`config.mk`:
```
export PLATFORM = ihp-sg13g2
export DESIGN_NAME = fast_controls_gen_flat
export DESIGN_NICKNAME = d
export VERILOG_FILES = /design/src/rtl/fast_controls_gen_if.sv /design/src/rtl/fast_controls_gen.sv /design/src/flat_wrapper.sv
export SDC_FILE = /design/constraint.sdc
export NUM_CORES = 1
export LEC_CHECK = 0
export ABC_AREA = 1
export ABC_CLOCK_PERIOD_IN_PS = 3000
export BUFFER_PORTS_ARGS = -buffer_cell sg13g2_buf_2
export CAP_MARGIN = 25
export CORE_MARGIN = 22
export CORE_UTILIZATION = 39
export CTS_BUF_LIST = sg13g2_buf_2
export CTS_CLUSTER_SIZE = 6
export DETAILED_ROUTE_END_ITERATION = 10
export MAX_ROUTING_LAYER = Metal4
export PLACE_DENSITY_LB_ADDON = 0.3
export SLEW_MARGIN = 20
export SYNTH_ARGS = -nofsm -noshare
export SYNTH_HDL_FRONTEND = slang
export SYNTH_SLANG_ARGS = --single-unit
```
`constraint.sdc`:
```
create_clock -name clk -period 3 [get_ports clk]
set_input_delay 0 -clock clk [delete_from_list [all_inputs] [get_ports clk]]
set_output_delay 0 -clock clk [all_outputs]
set_load 0.05 [all_outputs]
```
`src/rtl/fast_controls_gen_if.sv`:
```
// ---------------------------------------------------------------------------
// fast_controls_gen_if
//   Control/status bundle of the fast-control link generator.
//   master : the controller side (drives enable/BX/orbit/reset-request,
//            observes the RJ-45 lines and status)
//   slave  : the generator itself (fast_controls_gen)
//   Signals:
//     enable_in        1 = start/continue generating orbits
//     wte_bx_in        BX of the first WTE cycle
//     n_orbits_in      orbits to generate, 0 = free-run
//     reset_req_in     rising edge requests an aux reset pulse
//     qie_reset_n_out  QIE reset, active-low
//     wte_out          WTE, active-high
//     reset_out        aux reset, active-high
//     bx_out           current BX
//     orbit_cnt_out    completed orbits (saturating)
//     busy_out         generator in RUN or RST
// ---------------------------------------------------------------------------
interface fast_controls_gen_if;
    logic        enable_in;
    logic [11:0] wte_bx_in;
    logic [15:0] n_orbits_in;
    logic        reset_req_in;
    logic        qie_reset_n_out;
    logic        wte_out;
    logic        reset_out;
    logic [11:0] bx_out;
    logic [15:0] orbit_cnt_out;
    logic        busy_out;

    modport master (
        output enable_in, wte_bx_in, n_orbits_in, reset_req_in,
        input  qie_reset_n_out, wte_out, reset_out, bx_out, orbit_cnt_out, busy_out
    );

    modport slave (
        input  enable_in, wte_bx_in, n_orbits_in, reset_req_in,
        output qie_reset_n_out, wte_out, reset_out, bx_out, orbit_cnt_out, busy_out
    );
endinterface

```
`src/rtl/fast_controls_gen.sv`:
```
// ---------------------------------------------------------------------------
// fast_controls_gen
//   Transmit end of the RJ-45 fast-control link. Runs a BX/orbit counter and
//   places QIE reset (active-low, BX 0..QRST_WIDTH-1), WTE (programmable BX)
//   and a timed aux reset pulse, for a fixed number of orbits or free-running.
//   Ports:
//     clk       fast-control clock
//     reset_in  asynchronous active-high reset
//     fc        fast_controls_gen_if.slave (control inputs, link outputs)
// ---------------------------------------------------------------------------
module fast_controls_gen #(
    parameter int unsigned ORBIT_LEN  = 3564,
    parameter int unsigned QRST_WIDTH = 4,
    parameter int unsigned WTE_WIDTH  = 1,
    parameter int unsigned RST_WIDTH  = 40
) (
    input  logic                 clk,
    input  logic                 reset_in,
    fast_controls_gen_if.slave   fc
);

    localparam int unsigned RCW = (RST_WIDTH > 1) ? $clog2(RST_WIDTH) : 1;

    typedef enum logic [1:0] {IDLE, RUN, RST, DONE} state_t;

    state_t          state, state_n;
    logic [11:0]     bx, bx_n;
    logic [15:0]     orbit_cnt, orbit_cnt_n;
    logic [15:0]     n_lat, n_lat_n;
    logic [11:0]     wte_lat, wte_lat_n;
    logic [RCW-1:0]  rst_cnt, rst_cnt_n;
    logic            req_d;
    logic            req_edge;
    logic            wrap;
    logic            qie_n_n, wte_n, rst_out_n, busy_n;

    assign req_edge = fc.reset_req_in & ~req_d;
    assign wrap     = (bx == 12'(ORBIT_LEN - 1));

    always_comb begin
        state_n     = state;
        bx_n        = bx;
        orbit_cnt_n = orbit_cnt;
        n_lat_n     = n_lat;
        wte_lat_n   = wte_lat;
        rst_cnt_n   = rst_cnt;

        // A reset request aborts everything except an ongoing RST.
        if (req_edge && state != RST) begin
            state_n     = RST;
            bx_n        = '0;
            orbit_cnt_n = '0;
            rst_cnt_n   = '0;
        end else begin
            case (state)
                IDLE: begin
                    if (fc.enable_in) begin
                        state_n     = RUN;
                        bx_n        = '0;
                        orbit_cnt_n = '0;
                        n_lat_n     = fc.n_orbits_in;
                        wte_lat_n   = fc.wte_bx_in;
                    end
                end
                RUN: begin
                    if (wrap) begin
                        bx_n        = '0;
                        orbit_cnt_n = (orbit_cnt == '1) ? orbit_cnt : orbit_cnt + 16'd1;
                        wte_lat_n   = fc.wte_bx_in;
                        if (n_lat != '0 && orbit_cnt_n == n_lat) begin
                            state_n = DONE;
                        end else if (!fc.enable_in) begin
                            state_n     = IDLE;
                            orbit_cnt_n = '0;
                        end
                    end else begin
                        bx_n = bx + 12'd1;
                    end
                end
                RST: begin
                    if (rst_cnt == RCW'(RST_WIDTH - 1)) begin
                        bx_n        = '0;
                        orbit_cnt_n = '0;
                        if (fc.enable_in) begin
                            state_n   = RUN;
                            n_lat_n   = fc.n_orbits_in;
                            wte_lat_n = fc.wte_bx_in;
                        end else begin
                            state_n = IDLE;
                        end
                    end else begin
                        rst_cnt_n = rst_cnt + RCW'(1);
                    end
                end
                DONE: begin
                    if (!fc.enable_in) begin
                        state_n     = IDLE;
                        orbit_cnt_n = '0;
                    end
                end
                default: state_n = IDLE;
            endcase
        end
    end

    // Output decode from next-state values so the registered lines align
    // with the registered bx_out. bx_n never exceeds ORBIT_LEN-1, so the
    // WTE window is naturally truncated at the orbit end and a start BX
    // beyond the orbit never matches.
    always_comb begin
        qie_n_n   = 1'b1;
        wte_n     = 1'b0;
        rst_out_n = (state_n == RST);
        busy_n    = (state_n == RUN) || (state_n == RST);
        if (state_n == RUN) begin
            qie_n_n = !(32'(bx_n) < QRST_WIDTH);
            wte_n   = (32'(bx_n) >= 32'(wte_lat_n)) &&
                      (32'(bx_n) <  32'(wte_lat_n) + WTE_WIDTH);
        end
    end

    always_ff @(posedge clk or posedge reset_in) begin
        if (reset_in) begin
            state              <= IDLE;
            bx                 <= '0;
            orbit_cnt          <= '0;
            n_lat              <= '0;
            wte_lat            <= '0;
            rst_cnt            <= '0;
            req_d              <= 1'b0;
            fc.qie_reset_n_out <= 1'b1;
            fc.wte_out         <= 1'b0;
            fc.reset_out       <= 1'b0;
            fc.busy_out        <= 1'b0;
        end else begin
            state              <= state_n;
            bx                 <= bx_n;
            orbit_cnt          <= orbit_cnt_n;
            n_lat              <= n_lat_n;
            wte_lat            <= wte_lat_n;
            rst_cnt            <= rst_cnt_n;
            req_d              <= fc.reset_req_in;
            fc.qie_reset_n_out <= qie_n_n;
            fc.wte_out         <= wte_n;
            fc.reset_out       <= rst_out_n;
            fc.busy_out        <= busy_n;
        end
    end

    assign fc.bx_out        = bx;
    assign fc.orbit_cnt_out = orbit_cnt;

endmodule

```
`src/flat_wrapper.sv`:
```
// flat-port wrapper written by rule: the top's interface ports become plain ports
module fast_controls_gen_flat 
#(
    parameter int unsigned ORBIT_LEN  = 3564,
    parameter int unsigned QRST_WIDTH = 4,
    parameter int unsigned WTE_WIDTH  = 1,
    parameter int unsigned RST_WIDTH  = 40
)
  (clk, reset_in, fc_enable_in, fc_wte_bx_in, fc_n_orbits_in, fc_reset_req_in, fc_qie_reset_n_out, fc_wte_out, fc_reset_out, fc_bx_out, fc_orbit_cnt_out, fc_busy_out);
  fast_controls_gen_if fc_i ();
  input  logic clk;
  input  logic reset_in;
  input wire logic [$bits(fc_i.enable_in)-1:0] fc_enable_in;
  input wire logic [$bits(fc_i.wte_bx_in)-1:0] fc_wte_bx_in;
  input wire logic [$bits(fc_i.n_orbits_in)-1:0] fc_n_orbits_in;
  input wire logic [$bits(fc_i.reset_req_in)-1:0] fc_reset_req_in;
  output wire logic [$bits(fc_i.qie_reset_n_out)-1:0] fc_qie_reset_n_out;
  output wire logic [$bits(fc_i.wte_out)-1:0] fc_wte_out;
  output wire logic [$bits(fc_i.reset_out)-1:0] fc_reset_out;
  output wire logic [$bits(fc_i.bx_out)-1:0] fc_bx_out;
  output wire logic [$bits(fc_i.orbit_cnt_out)-1:0] fc_orbit_cnt_out;
  output wire logic [$bits(fc_i.busy_out)-1:0] fc_busy_out;
  assign fc_i.enable_in = fc_enable_in;
  assign fc_i.wte_bx_in = fc_wte_bx_in;
  assign fc_i.n_orbits_in = fc_n_orbits_in;
  assign fc_i.reset_req_in = fc_reset_req_in;
  assign fc_qie_reset_n_out = fc_i.qie_reset_n_out;
  assign fc_wte_out = fc_i.wte_out;
  assign fc_reset_out = fc_i.reset_out;
  assign fc_bx_out = fc_i.bx_out;
  assign fc_orbit_cnt_out = fc_i.orbit_cnt_out;
  assign fc_busy_out = fc_i.busy_out;
  fast_controls_gen #(.ORBIT_LEN(ORBIT_LEN), .QRST_WIDTH(QRST_WIDTH), .WTE_WIDTH(WTE_WIDTH), .RST_WIDTH(RST_WIDTH)) u_core (.clk(clk), .reset_in(reset_in), .fc(fc_i));
endmodule
```
# Word level (Yosys, flattened, before mapping)
# Cells that the tools add are included.
[op_classes] mul=0 add_sub_neg=4 eq_ne=16 div_mod_pow=0 muxes=35 n_reduce_logical=12 magnitude_cmp=3 bitwise_logic=3 shifts=0
[op_table] op="16-bit 2-to-1 mux" n=10
[op_table] op="12-bit 2-to-1 mux" n=8
[op_table] op="12-bit one-hot mux with 3 select lines" n=2
[op_table] op="16-bit one-hot mux with 4 select lines" n=1
[op_table] op="12-bit by 32-bit less-than comparator with 1-bit output" n=1
[op_table] op="16-bit one-hot mux with 2 select lines" n=1
[op_table] op="6-bit 2-to-1 mux" n=3
[op_table] op="16-bit by 1-bit adder with 16-bit output, second input constant" n=1
[op_table] op="16-bit == test" n=1
[op_table] op="16-bit == test, second input constant" n=1
[op_table] op="16-bit nonzero test" n=1
[op_table] op="12-bit by 1-bit adder with 13-bit output, second input constant" n=1
[op_table] op="12-bit by 1-bit adder with 12-bit output, second input constant" n=1
[op_table] op="12-bit == test, second input constant" n=1
[op_table] op="12-bit greater-or-equal comparator" n=1
[op_table] op="12-bit by 3-bit less-than comparator with 1-bit output, second input constant" n=1
[op_table] op="2-bit 2-to-1 mux" n=6
[op_table] op="2-bit one-hot mux with 4 select lines" n=1
[op_table] op="6-bit by 1-bit adder with 6-bit output, second input constant" n=1
[op_table] op="2-bit == test, second input constant" n=3
[op_table] op="6-bit == test, second input constant" n=1
[op_table] op="3-bit by 1-bit inequality test with 1-bit output, second input constant" n=2
[op_table] op="3-bit by 2-bit inequality test with 1-bit output, second input constant" n=2
[op_table] op="2-bit by 1-bit == test with 1-bit output, second input constant" n=2
[op_table] op="other kinds (13)" n=20
[totals] ff_bits=69 latchBits=0 mem_count=0 ram_bits=0 wordCells=84 rom_bits=0 output_inout_bits=32

# Depth between registers and ports, before layout
# Gate-level depths: netlist of run 1.
[depth] ltp_word=10 ltp_mapped=21 mapped_depth_nobuf=20

# Worst setup path after synthesis of run 1
# No wires, ideal clock.
[synth_timing] path_type="reg2reg" start="register u_core.orbit_cnt[0] (netlist: u_core.fc.orbit_cnt_out[0])" end="register u_core.orbit_cnt[0] (netlist: u_core.fc.orbit_cnt_out[0])" period_less_slack_ns=2.315 slack_ns=0.685 n_path_buf=5 t_arrival_ns=2.189 path_stages_with_launch=21 cell_sequence="dfrbpq_1 -> buf_8 -> nand2_2 -> nor3_2 -> nand4_1 -> nor3_2 -> nand3_1 -> nor3_2 -> nand3_1 -> buf_4 -> buf_8 -> nand2_2 -> xnor2_1 -> nand2_1 -> nor2_2 -> nand2_2 -> nor2_2 -> o21ai_1 -> buf_4 -> buf_8 -> o21ai_1"
[synth_via] elab_chain_cells=8 elab_cells_between_ends=10 cone_classes="add/sub (1); eq/ne (2); mux (6); reduce/logical (1)"
[synth_rtl] item="start, declared" line="fast_controls_gen.sv:28" rtl="logic [15:0] orbit_cnt, orbit_cnt_n;"
[synth_rtl] item="start signal, assigned" line="fast_controls_gen.sv:138" rtl="orbit_cnt <= orbit_cnt_n;"
[synth_rtl] item="16-bit by 1-bit adder with 16-bit output / 16-bit == test (equally long branches)" line="fast_controls_gen.sv:68" rtl="orbit_cnt_n = (orbit_cnt == '1) ? orbit_cnt : orbit_cnt + 16'd1;"
[synth_rtl] item="16-bit 2-to-1 mux *" line="fast_controls_gen.sv:68"
[synth_rtl] item="16-bit == test" line="fast_controls_gen.sv:70" rtl="if (n_lat != '0 && orbit_cnt_n == n_lat) begin"
[synth_rtl] item="1-bit logical AND" line="fast_controls_gen.sv:70"
[synth_rtl] item="16-bit 2-to-1 mux *" line="fast_controls_gen.sv:70"
[synth_rtl] item="16-bit 2-to-1 mux *" line="fast_controls_gen.sv:66" rtl="if (wrap) begin"
[synth_rtl] item="16-bit one-hot mux with 4 select lines *" line="fast_controls_gen.sv:55" rtl="case (state)"
[synth_rtl] item="16-bit 2-to-1 mux *" line="fast_controls_gen.sv:49" rtl="if (req_edge && state != RST) begin"
# Every way passes the cells marked *; elsewhere a longest branch is shown, timed or not. The select of a mux whose other input is x is not followed.
# A chain may end at the register's enable or synchronous reset.

# Worst setup path after layout of run 1
[layout_timing] start="register u_core.orbit_cnt[0] (netlist: u_core.fc.orbit_cnt_out[0])" end="register u_core.orbit_cnt[7] (netlist: u_core.fc.orbit_cnt_out[7])"
# Same word-level chain as after synthesis.

==> results of run 1 <==
==> power breakdown <==
group,total (mW),internal (mW),switching (mW)
clock,0.344,0.121,0.223
combinational,0.945,0.349,0.596
sequential,1.66,1.57,0.0910
total,2.95,2.04,0.909
==> logic make-up after synthesis <==
logic type | count (synthesis) | synth area share
DFF | 69 | 0.458
AOI/OAI and AO/OA | 81 | 0.102
and+or+nand+nor | 262 | 0.289
xor gates and xnor gates | 32 | 0.0629
buffers and inverters | 99 | 0.0873
==> cell type report <==
class,count,share of cell area
sequential,69,0.388
multi-input combinational,375,0.385
timing repair buffer,128,0.152
inverter,80,0.0500
clock buffer,17,0.0177
clock inverter,11,0.00687
==> stage by stage <==
step / cells / setup WS, ns / instance area (um^2)
after detailed placement: 620 / 0.330 / 7980
after global placement: 620 / 0.432 / 7980
after floorplan: 543 / 0.685 / 7380
after CTS: 678 / 0.292 / 8690
final: 680 / 0.289 / 8710
after global routing: 680 / 0.00996 / 8710
==> worst reg2reg max path, stage by stage, from the launching register on <==
cell and delay, ns:
dfrbpq_1 0.27, nand2_2 0.08, nor3_2 0.10, nand4_1 0.19, nor3_2 0.16, nand3_1 0.19, nor3_2 0.19, nand3_1 0.14
buf_1 0.17, buf_1 0.17, buf_1 0.13, nand3_1 0.06, nand2_2 0.06, inv_1 0.03, nand2_1 0.04, nor2_1 0.06
nand2_1 0.06, nor2_2 0.07, o21ai_1 0.12, buf_1 0.18, o21ai_1 0.12
==> worst min path at each step <==
stage,to,from,slack (ns)
after floorplan,u_core.req_d,fc_reset_req_in,0.03
after global placement,u_core.req_d,fc_reset_req_in,0.10
after detailed placement,u_core.req_d,fc_reset_req_in,0.10
after CTS,u_core.rst_cnt[3],reset_in,0.002
after global routing,u_core.req_d,fc_reset_req_in,0.08
final,u_core.req_d,fc_reset_req_in,0.14
==> timing repair <==
action	CTS	global route
setup buffers	0	1
endpoints found under the hold margin	30	4
setup endpoints to repair	0	1
hold buffers	30	1
==> flip-flops by register name, summed over array words and instances, names as in the netlist <==
| signal | cells |
|---|---|
| u_core.wte_lat | 12 |
| u_core.fc.wte_out | 1 |
| u_core.fc.busy_out | 1 |
| u_core.req_d | 1 |
| u_core.fc.orbit_cnt_out | 16 |
| u_core.fc.bx_out | 12 |
| u_core.rst_cnt | 6 |
| u_core.n_lat | 16 |
| u_core.fc.qie_reset_n_out | 1 |
| u_core.fc.reset_out | 1 |
| u_core.state | 2 |
==> cells in the mapped netlist (all sizes together) (5+ instances only) <==
library cell / count / area [um^2]
a21oi: 14 / 127
buf: 19 / 209
dfrbpq: 69 / 3380
inv: 80 / 435
nand2: 140 / 1040
nand2b: 7 / 63.5
nand3: 35 / 318
nand4: 5 / 54.4
nor2: 44 / 327
nor3: 15 / 158
nor4: 8 / 87.1
o21ai: 60 / 544
xnor2: 25 / 363
xor2: 7 / 102
==> metal layers <==
metal   global-route usage  vias to the layer above
Metal1                   -                     2046
Metal2               0.164                     1707
Metal3               0.101                       58
Metal4                   0                        0
Metal5                   -                        -
==> run metrics, run 1 <==
ant diodes=0; Final Core Density=0.466; HP Class=in2reg; WL/cell=22.5 um; synth unique cells=25; power per cell area=338 mW/mm^2; vias in the first global route=3994; DRC viols=0; Critical Path Sink Type=register; die width=182 um; Achievable Freq=0.369 GHz; Avg Vias per Cell=5.60; largest net degree at the start of global routing=17; depth of the CTS H-tree=4; status=finished, violations left; leading cell type in the layout, fill and taps excluded=nand2_1; final setup fails=0; final slew viol count=0; multi-input logic area=0.00336 mm^2; proportion of layout cells with a drive suffix above 1=0.134; starting density of the core=0.395; CP arrival=2.91 ns; slowest stage delay, CP=0.27 ns; crit-path leading delay family=simple AND/OR/NAND/NOR gates; Worst EP required=3.20 ns; RSZ-0062 raised after global routing=no; 1st-pass router iterations=4; Remaining Overflow, GRT=0; Crit Path Class=reg2reg; CP startpoint kind=register; DP Wirelength=12100 um; shortest period the worst path allows=2.71 ns; flops & latches, synth=69; DR vias=3811; Worst Tran Pin Value=0.481 ns; VDD IR-drop max=6.86 mV; Synth Instances=543; drt first-iter violations=172; first-pass GRT wire length=24500 um; WP depth=20; chip height=182 um; Global Route Usage Sum=0.0895; FF-to-FF setup slack=0.29 ns; CTS Buf Count=17; highest routed layer=Metal4; Tot Pwr=2.95 mW; TritonCTS Sinks=69; Worst-Skew Late Latency=0.34 ns; CTS tree=built; clock root cell=buf_2; Metal4 routed wirelength=245 um; Crit Reg-Reg Endpoint=u_core.fc.orbit_cnt_out[7]; CTS resizes=0; core area=0.0187 mm^2; r2r startpoint=u_core.fc.orbit_cnt_out[0]; GPL Wtd Cong=0.630; Max clock buf depth=2; most frequent cells in the layout=134 x nand2_1, 91 x inv_1, 80 x buf_2, 69 x dfrbpq_1, 60 x o21ai_1; hold path cells=2; violated checks=fanout limit; crit path cell chain=nand2_2 -> nor3_2 -> nand4_1 -> nor3_2 -> nand3_1 -> nor3_2 -> nand3_1 -> buf_1 -> buf_1 -> buf_1 -> nand3_1 -> nand2_2 -> inv_1 -> nand2_1 -> nor2_1 -> nand2_1 -> nor2_2 -> o21ai_1 -> buf_1 -> o21ai_1; slew margin rel.=0.808; CP startpoint=u_core.fc.orbit_cnt_out[0]; Mean Syn Cell Area=13.6 um^2; slowest CP cell=dfrbpq_1; Row Count=36; IO buf count=63; Die Area=0.0330 mm^2; final hold viol count=0; skew final=0.0162 ns; Ports=64; register area share after synthesis=0.458; worst setup path endpoint=u_core.fc.orbit_cnt_out[7]; clock slew at reported path FFs=0.07 ns; ANT nets after route=0; final setup TNS=0 ns; synth warn=1; Worst R2R Path Depth=20; Pleak=659 nW; max-fanout violation count=1; Max-Cap Viols=0; initial antenna violation count=0; worst hold slack=0.140 ns; Syn Nets=575; wl on Metal2=8400 um; Tap Cells=0; routed wl Metal3=6660 um; Nets=703; Register Area=0.00338 mm^2; Final Cycle Share=0.904; top_reg_cell synth=dfrbpq_1; WL final=15300 um; Area growth, synth to finish=18.0%; Buf/Inv on CP=5; Worst Path Max Fanout=8; Worst path most repeated cell=buf_1; fillcell total=1158; synthesized cell area=0.00738 mm^2
Power figures use the tool's default switching activity.
==> run 2: changes to the inputs <==
--- a/config.mk
+++ b/config.mk
@@ -9,6 +9,7 @@
 export ABC_CLOCK_PERIOD_IN_PS = 3000
 export BUFFER_PORTS_ARGS = -buffer_cell sg13g2_buf_2
 export CAP_MARGIN = 25
+export CORE_ASPECT_RATIO = 0.75
 export CORE_MARGIN = 22
 export CORE_UTILIZATION = 39
 export CTS_BUF_LIST = sg13g2_buf_2
==> run 2 against run 1 <==
The run still ends with fanout limit unresolved; fmax decreased by 0.77%; combinational power increased by 2.2%; via count increased by 2.4%; count of clock-buffer cells in the layout unchanged; wire length increased by 4.2%; worst hold slack improved by 0.022 ns; critical path depth decreased by 1; critical path type unchanged.
==> run metrics, run 2 (synthesis gave the netlist of run 1 again) <==
status=finished, violations left (unchanged); violated checks=fanout limit (unchanged); Final Core Density=0.472 (was 0.466); Tap Cells=0 (unchanged); CP startpoint=u_core.fc.orbit_cnt_out[0] (unchanged); Metal4 routed wirelength=366 um (was 245 um); final hold viol count=0 (unchanged); Remaining Overflow, GRT=0 (unchanged); most frequent cells in the layout=134 x nand2_1, 91 x inv_1, 83 x buf_2, 69 x dfrbpq_1, 60 x o21ai_1 (was 134 x nand2_1, 91 x inv_1, 80 x buf_2, 69 x dfrbpq_1, 60 x o21ai_1); WL final=15900 um (was 15300 um); proportion of layout cells with a drive suffix above 1=0.141 (was 0.134); placed cell areas=0.00799 mm^2 (was 0.00798 mm^2); power per cell area=340 mW/mm^2 (was 338 mW/mm^2); IO buf count=63 (unchanged); Row Count=31 (was 36); Final Cycle Share=0.911 (was 0.904); wl on Metal2=7700 um (was 8400 um); Nets=706 (was 703); first-pass GRT wire length=25800 um (was 24500 um); Worst-Skew Late Latency=0.34 ns (about the same); ANT nets after route=0 (unchanged); VDD IR-drop max=7.10 mV (was 6.86 mV); Worst EP required=3.19 ns (was 3.20 ns); Ports=64 (unchanged); ant diodes=0 (unchanged); fillcell total=1174 (was 1158); HP Class=in2reg (unchanged); pre-CTS setup slack=0.200 ns (was 0.330 ns); drt first-iter violations=176 (was 172); Min-Delay Startpoint=fc_reset_req_in (unchanged); Critical Path Sink Type=register (unchanged); chip height=163 um (was 182 um); Achievable Freq=0.366 GHz (was 0.369 GHz); WL/cell=23.3 um (was 22.5 um); routed wl Metal3=7860 um (was 6660 um); leading cell type in the layout, fill and taps excluded=nand2_1 (unchanged); Max clock buf depth=2 (unchanged); 1st-pass router iterations=4 (unchanged); clock root cell=buf_2 (unchanged); Global Route Usage Sum=0.0943 (was 0.0895); Worst Path Max Fanout=8 (unchanged); Worst Tran Pin Value=0.493 ns (was 0.481 ns); DP Wirelength=12500 um (was 12100 um); max-fanout violation count=1 (unchanged); Max-Cap Viols=0 (unchanged); Die Area=0.0331 mm^2 (was 0.0330 mm^2); CTS tree=built (unchanged); Tot Pwr=2.97 mW (was 2.95 mW); skew final=0.0191 ns (was 0.0162 ns); Area growth, synth to finish=18.6% (was 18.0%); initial antenna violation count=0 (unchanged); Register Area=0.00338 mm^2 (unchanged); largest net degree at the start of global routing=17 (unchanged); die width=203 um (was 182 um); multi-input logic area=0.00336 mm^2 (unchanged); vias in the first global route=4123 (was 3994); depth of the CTS H-tree=4 (unchanged); post-route worst setup slack=0.268 ns (was 0.289 ns); CTS Buf Count=17 (unchanged); CTS resizes=0 (unchanged); GPL Wtd Cong=0.610 (was 0.630); shortest period the worst path allows=2.73 ns (was 2.71 ns); DR vias=3904 (was 3811); final setup fails=0 (unchanged); TritonCTS Sinks=69 (unchanged); final slew viol count=0 (unchanged); CP arrival=2.93 ns (was 2.91 ns); Crit Path Class=reg2reg (unchanged); Avg Vias per Cell=5.72 (was 5.60); starting density of the core=0.398 (was 0.395); DRC viols=0 (unchanged); Pleak=643 nW (was 659 nW); post-route cell area=0.00875 mm^2 (was 0.00871 mm^2); clock slew at reported path FFs=0.06 ns (was 0.07 ns); worst hold slack=0.162 ns (was 0.140 ns); core area=0.0186 mm^2 (was 0.0187 mm^2); slew margin rel.=0.803 (was 0.808); r2r startpoint=u_core.fc.orbit_cnt_out[0] (unchanged); CP startpoint kind=register (unchanged)
-- run 2: cell count changes in the layout (fill, tap and decap cells not counted), sizes merged --
cell,before,now
buf,114,117
-- run 2: per-layer routing --
metal	GRT usage	up-vias	share of wire
Metal1	-	2048	-
Metal2	0.159	1775	0.48
Metal3	0.116	81	0.49
Metal4	0.00137	0	0.023
Metal5	-	-	0
-- run 2: worst max-delay path: stages (launching register included) --
cell and delay, ns:
dfrbpq_1 0.28, nand2_2 0.09, nor3_2 0.10, nand4_1 0.20, nor3_2 0.16, nand3_1 0.18, nor3_2 0.22, nand3_1 0.16
buf_4 0.12, buf_1 0.09, buf_2 0.13, nand2_2 0.06, xnor2_1 0.09, nand2_1 0.06, nor2_1 0.07, nand2_1 0.07
nor2_2 0.06, o21ai_1 0.15, buf_1 0.19, o21ai_1 0.13
-- run 2: final cells by class --
| type | instances | share of cell area |
|---|---|---|
| clock inverters | 11 | 0.00684 |
| flip-flops and latches | 69 | 0.386 |
| inverters | 80 | 0.0498 |
| clock buffers | 17 | 0.0176 |
| repair buffers | 131 | 0.156 |
| multi-input cells | 375 | 0.383 |
-- run 2: final timing paths --
check / endpoint / slack, ns / cells after the start
worst max-delay path: u_core.fc.orbit_cnt_out[0] / 0.27 / 19
worst min-delay path: u_core.req_d / 0.16 / 2
worst max register to register: u_core.fc.orbit_cnt_out[0] / 0.27 / 19
worst min register to register: u_core.rst_cnt[5] / 0.30 / 1
max in group asynchronous: u_core.fc.orbit_cnt_out[14] / 1.79 / 7
min in group asynchronous: u_core.wte_lat[1] / 0.37 / 3
-- run 2: where the power goes --
part           switching (mW)  internal, mW
logic                   0.616         0.350
registers              0.0907          1.57
clock network           0.230         0.121
total                   0.936          2.04
-- run 2: repair_timing --
action,4_1_cts,5_1_grt
setup endpoints to repair,0,15
endpoints found under the hold margin,34,0
setup buffers,0,4
hold buffers,31,0
-- run 2: metrics by stage --
| stage | TNS (ns) | std cells |
|---|---|---|
| 6_report | 0 | 683 |
| 5_1_grt | -0.000596 | 683 |
| 4_1_cts | 0 | 679 |
| 3_5_place_dp | 0 | 620 |
| 3_3_place_gp | 0 | 620 |
| 2_1_floorplan | 0 | 543 |
==> run 3: changes to the inputs <==
--- a/config.mk
+++ b/config.mk
@@ -13,8 +13,9 @@
 export CORE_MARGIN = 22
 export CORE_UTILIZATION = 39
 export CTS_BUF_LIST = sg13g2_buf_2
-export CTS_CLUSTER_SIZE = 6
+export CTS_CLUSTER_SIZE = 8
 export DETAILED_ROUTE_END_ITERATION = 10
+export GPL_TIMING_DRIVEN = 0
 export MAX_ROUTING_LAYER = Metal4
 export PLACE_DENSITY_LB_ADDON = 0.3
 export SLEW_MARGIN = 20
==> run 3 against run 2 <==
The flow still finishes with violations (fanout limit); sequential share of layout area is 0.57 points lower; clock skew is 0.0053 ns lower; clock power is 1% higher; critical path type unchanged; largest cell class unchanged; largest power group unchanged.
==> run metrics, run 3 (synthesis gave the netlist of run 1 again) <==
worst hold slack=0.144 ns (was 0.162 ns); Post-Layout Cell Count=694 (was 683); fillcell total=1127 (was 1174); depth of the CTS H-tree=4 (unchanged); slowest CP cell=dfrbpq_2 (was dfrbpq_1); Crit Path Class=reg2reg (unchanged); Placed Cells incl. Taps=631 (was 620); Nets=717 (was 706); chip height=163 um (unchanged); Die Area=0.0331 mm^2 (unchanged); post-route worst setup slack=0.256 ns (was 0.268 ns); Remaining Overflow, GRT=0 (unchanged); CTS tree=built (unchanged); Tot Pwr=3.03 mW (was 2.97 mW); proportion of layout cells with a drive suffix above 1=0.147 (was 0.141); Max-Cap Viols=0 (unchanged); slowest stage delay, CP=0.21 ns (was 0.28 ns); FF-to-FF setup slack=0.26 ns (was 0.27 ns); DP Wirelength=13300 um (was 12500 um); DRC viols=0 (unchanged); Area growth, synth to finish=20.4% (was 18.6%); power per cell area=340 mW/mm^2 (about the same); final hold viol count=0 (unchanged); CP startpoint=u_core.fc.orbit_cnt_out[0] (unchanged); Worst EP required=3.20 ns (was 3.19 ns); Global Route Usage Sum=0.0989 (was 0.0943); shortest period the worst path allows=2.74 ns (was 2.73 ns); largest net degree at the start of global routing=17 (unchanged); VDD IR-drop max=8.46 mV (was 7.10 mV); TritonCTS Sinks=69 (unchanged); Achievable Freq=0.364 GHz (was 0.366 GHz); die width=203 um (unchanged); core area=0.0186 mm^2 (unchanged); Crit Reg-Reg Endpoint=u_core.fc.orbit_cnt_out[0] (unchanged); skew final=0.0138 ns (was 0.0191 ns); Min-Delay Startpoint=fc_reset_req_in (unchanged); DR vias=4006 (was 3904); ANT nets after route=0 (unchanged); crit-path leading delay family=simple AND/OR/NAND/NOR gates (unchanged); hold path cells=2 (unchanged); Ports=64 (unchanged); ant diodes=0 (unchanged); Buf/Inv on CP=10 (was 4); Critical Path Sink Type=register (unchanged); clock root cell=buf_2 (unchanged); status=finished, violations left (unchanged); max-fanout violation count=1 (unchanged); clock slew at reported path FFs=0.07 ns (was 0.06 ns); CP startpoint kind=register (unchanged); pre-CTS setup slack=-0.135 ns (was 0.200 ns); initial antenna violation count=0 (unchanged); Row Count=31 (unchanged); Worst-Skew Late Latency=0.34 ns (about the same); 1st-pass router iterations=4 (unchanged); r2r startpoint=u_core.fc.orbit_cnt_out[0] (unchanged); HP Class=in2reg (unchanged); WL/cell=24.5 um (was 23.3 um); Avg Vias per Cell=5.77 (was 5.72); Tap Cells=0 (unchanged); final setup fails=0 (unchanged); Final Cycle Share=0.915 (was 0.911); GPL Wtd Cong=0.610 (about the same); Worst Path Max Fanout=8 (unchanged); most frequent cells in the layout=134 x nand2_1, 91 x inv_1, 83 x buf_2, 68 x dfrbpq_1, 60 x o21ai_1 (was 134 x nand2_1, 91 x inv_1, 83 x buf_2, 69 x dfrbpq_1, 60 x o21ai_1); Min-Delay Endpoint=u_core.req_d (unchanged); drt first-iter violations=171 (was 176); vias in the first global route=4227 (was 4123); CTS Buf Count=17 (unchanged); CP arrival=2.95 ns (was 2.93 ns); final setup TNS=0 ns (unchanged); leading cell type in the layout, fill and taps excluded=nand2_1 (unchanged); Max clock buf depth=2 (unchanged); final slew viol count=0 (unchanged); starting density of the core=0.398 (unchanged); IO buf count=63 (unchanged); Pleak=645 nW (was 643 nW); Worst Tran Pin Value=0.355 ns (was 0.493 ns); Worst R2R Path Depth=25 (was 19); first-pass GRT wire length=27200 um (was 25800 um); slew margin rel.=0.858 (was 0.803); violated checks=fanout limit (unchanged); WL final=17000 um (was 15900 um)
-- run 3: cell count changes in the layout (fill, tap and decap cells not counted), sizes merged --
cell / before / now
buf: 117 / 129
dlygate4sd3: 31 / 30
-- run 3: layer usage --
layer | GRT usage | wire length, um
Metal2 | 0.162 | 8080
Metal3 | 0.125 | 8370
Metal4 | 0.00137 | 534
Metal5 | - | 0
-- run 3: metrics by stage --
stage | area (um^2) | utilization
after global placement | 7950 | 0.428
final | 8890 | 0.479
after CTS | 8870 | 0.478
after global routing | 8890 | 0.479
after detailed placement | 8130 | 0.438
after floorplan | 7380 | -
-- run 3: where the power goes --
part / internal, mW / switching (mW)
combinational: 0.376 / 0.648
clock: 0.121 / 0.234
sequential: 1.57 / 0.0798
-- run 3: worst max path at each step --
stage	end	depth (start not counted)	slack (ns)
2_1_floorplan	u_core.fc.orbit_cnt_out[0]	20	0.68
3_3_place_gp	u_core.fc.orbit_cnt_out[0]	21	0.46
3_5_place_dp	u_core.fc.orbit_cnt_out[2]	24	-0.14
4_1_cts	u_core.fc.orbit_cnt_out[0]	25	0.05
5_1_grt	u_core.fc.orbit_cnt_out[4]	25	-0.003
6_report	u_core.fc.orbit_cnt_out[0]	25	0.26
-- run 3: what timing repair did --
| item | 4_1_cts | 5_1_grt |
|---|---|---|
| pin swaps | 2 | 4 |
| resized for setup | 0 | 5 |
| endpoints found under the hold margin | 30 | 0 |
| setup buffers | 4 | 1 |
| hold buffers | 30 | 0 |
| setup endpoints to repair | 8 | 8 |
-- run 3: area by class of cell --
type,instances,area (um^2),area share
Clock buffer,17,154,0.0174
Sequential cell,69,3380,0.380
Clock inverter,11,59.9,0.00674
Multi-Input combinational cell,375,3360,0.378
Inverter,80,435,0.0490
Timing Repair Buffer,123,1290,0.145
Buffer,19,209,0.0235
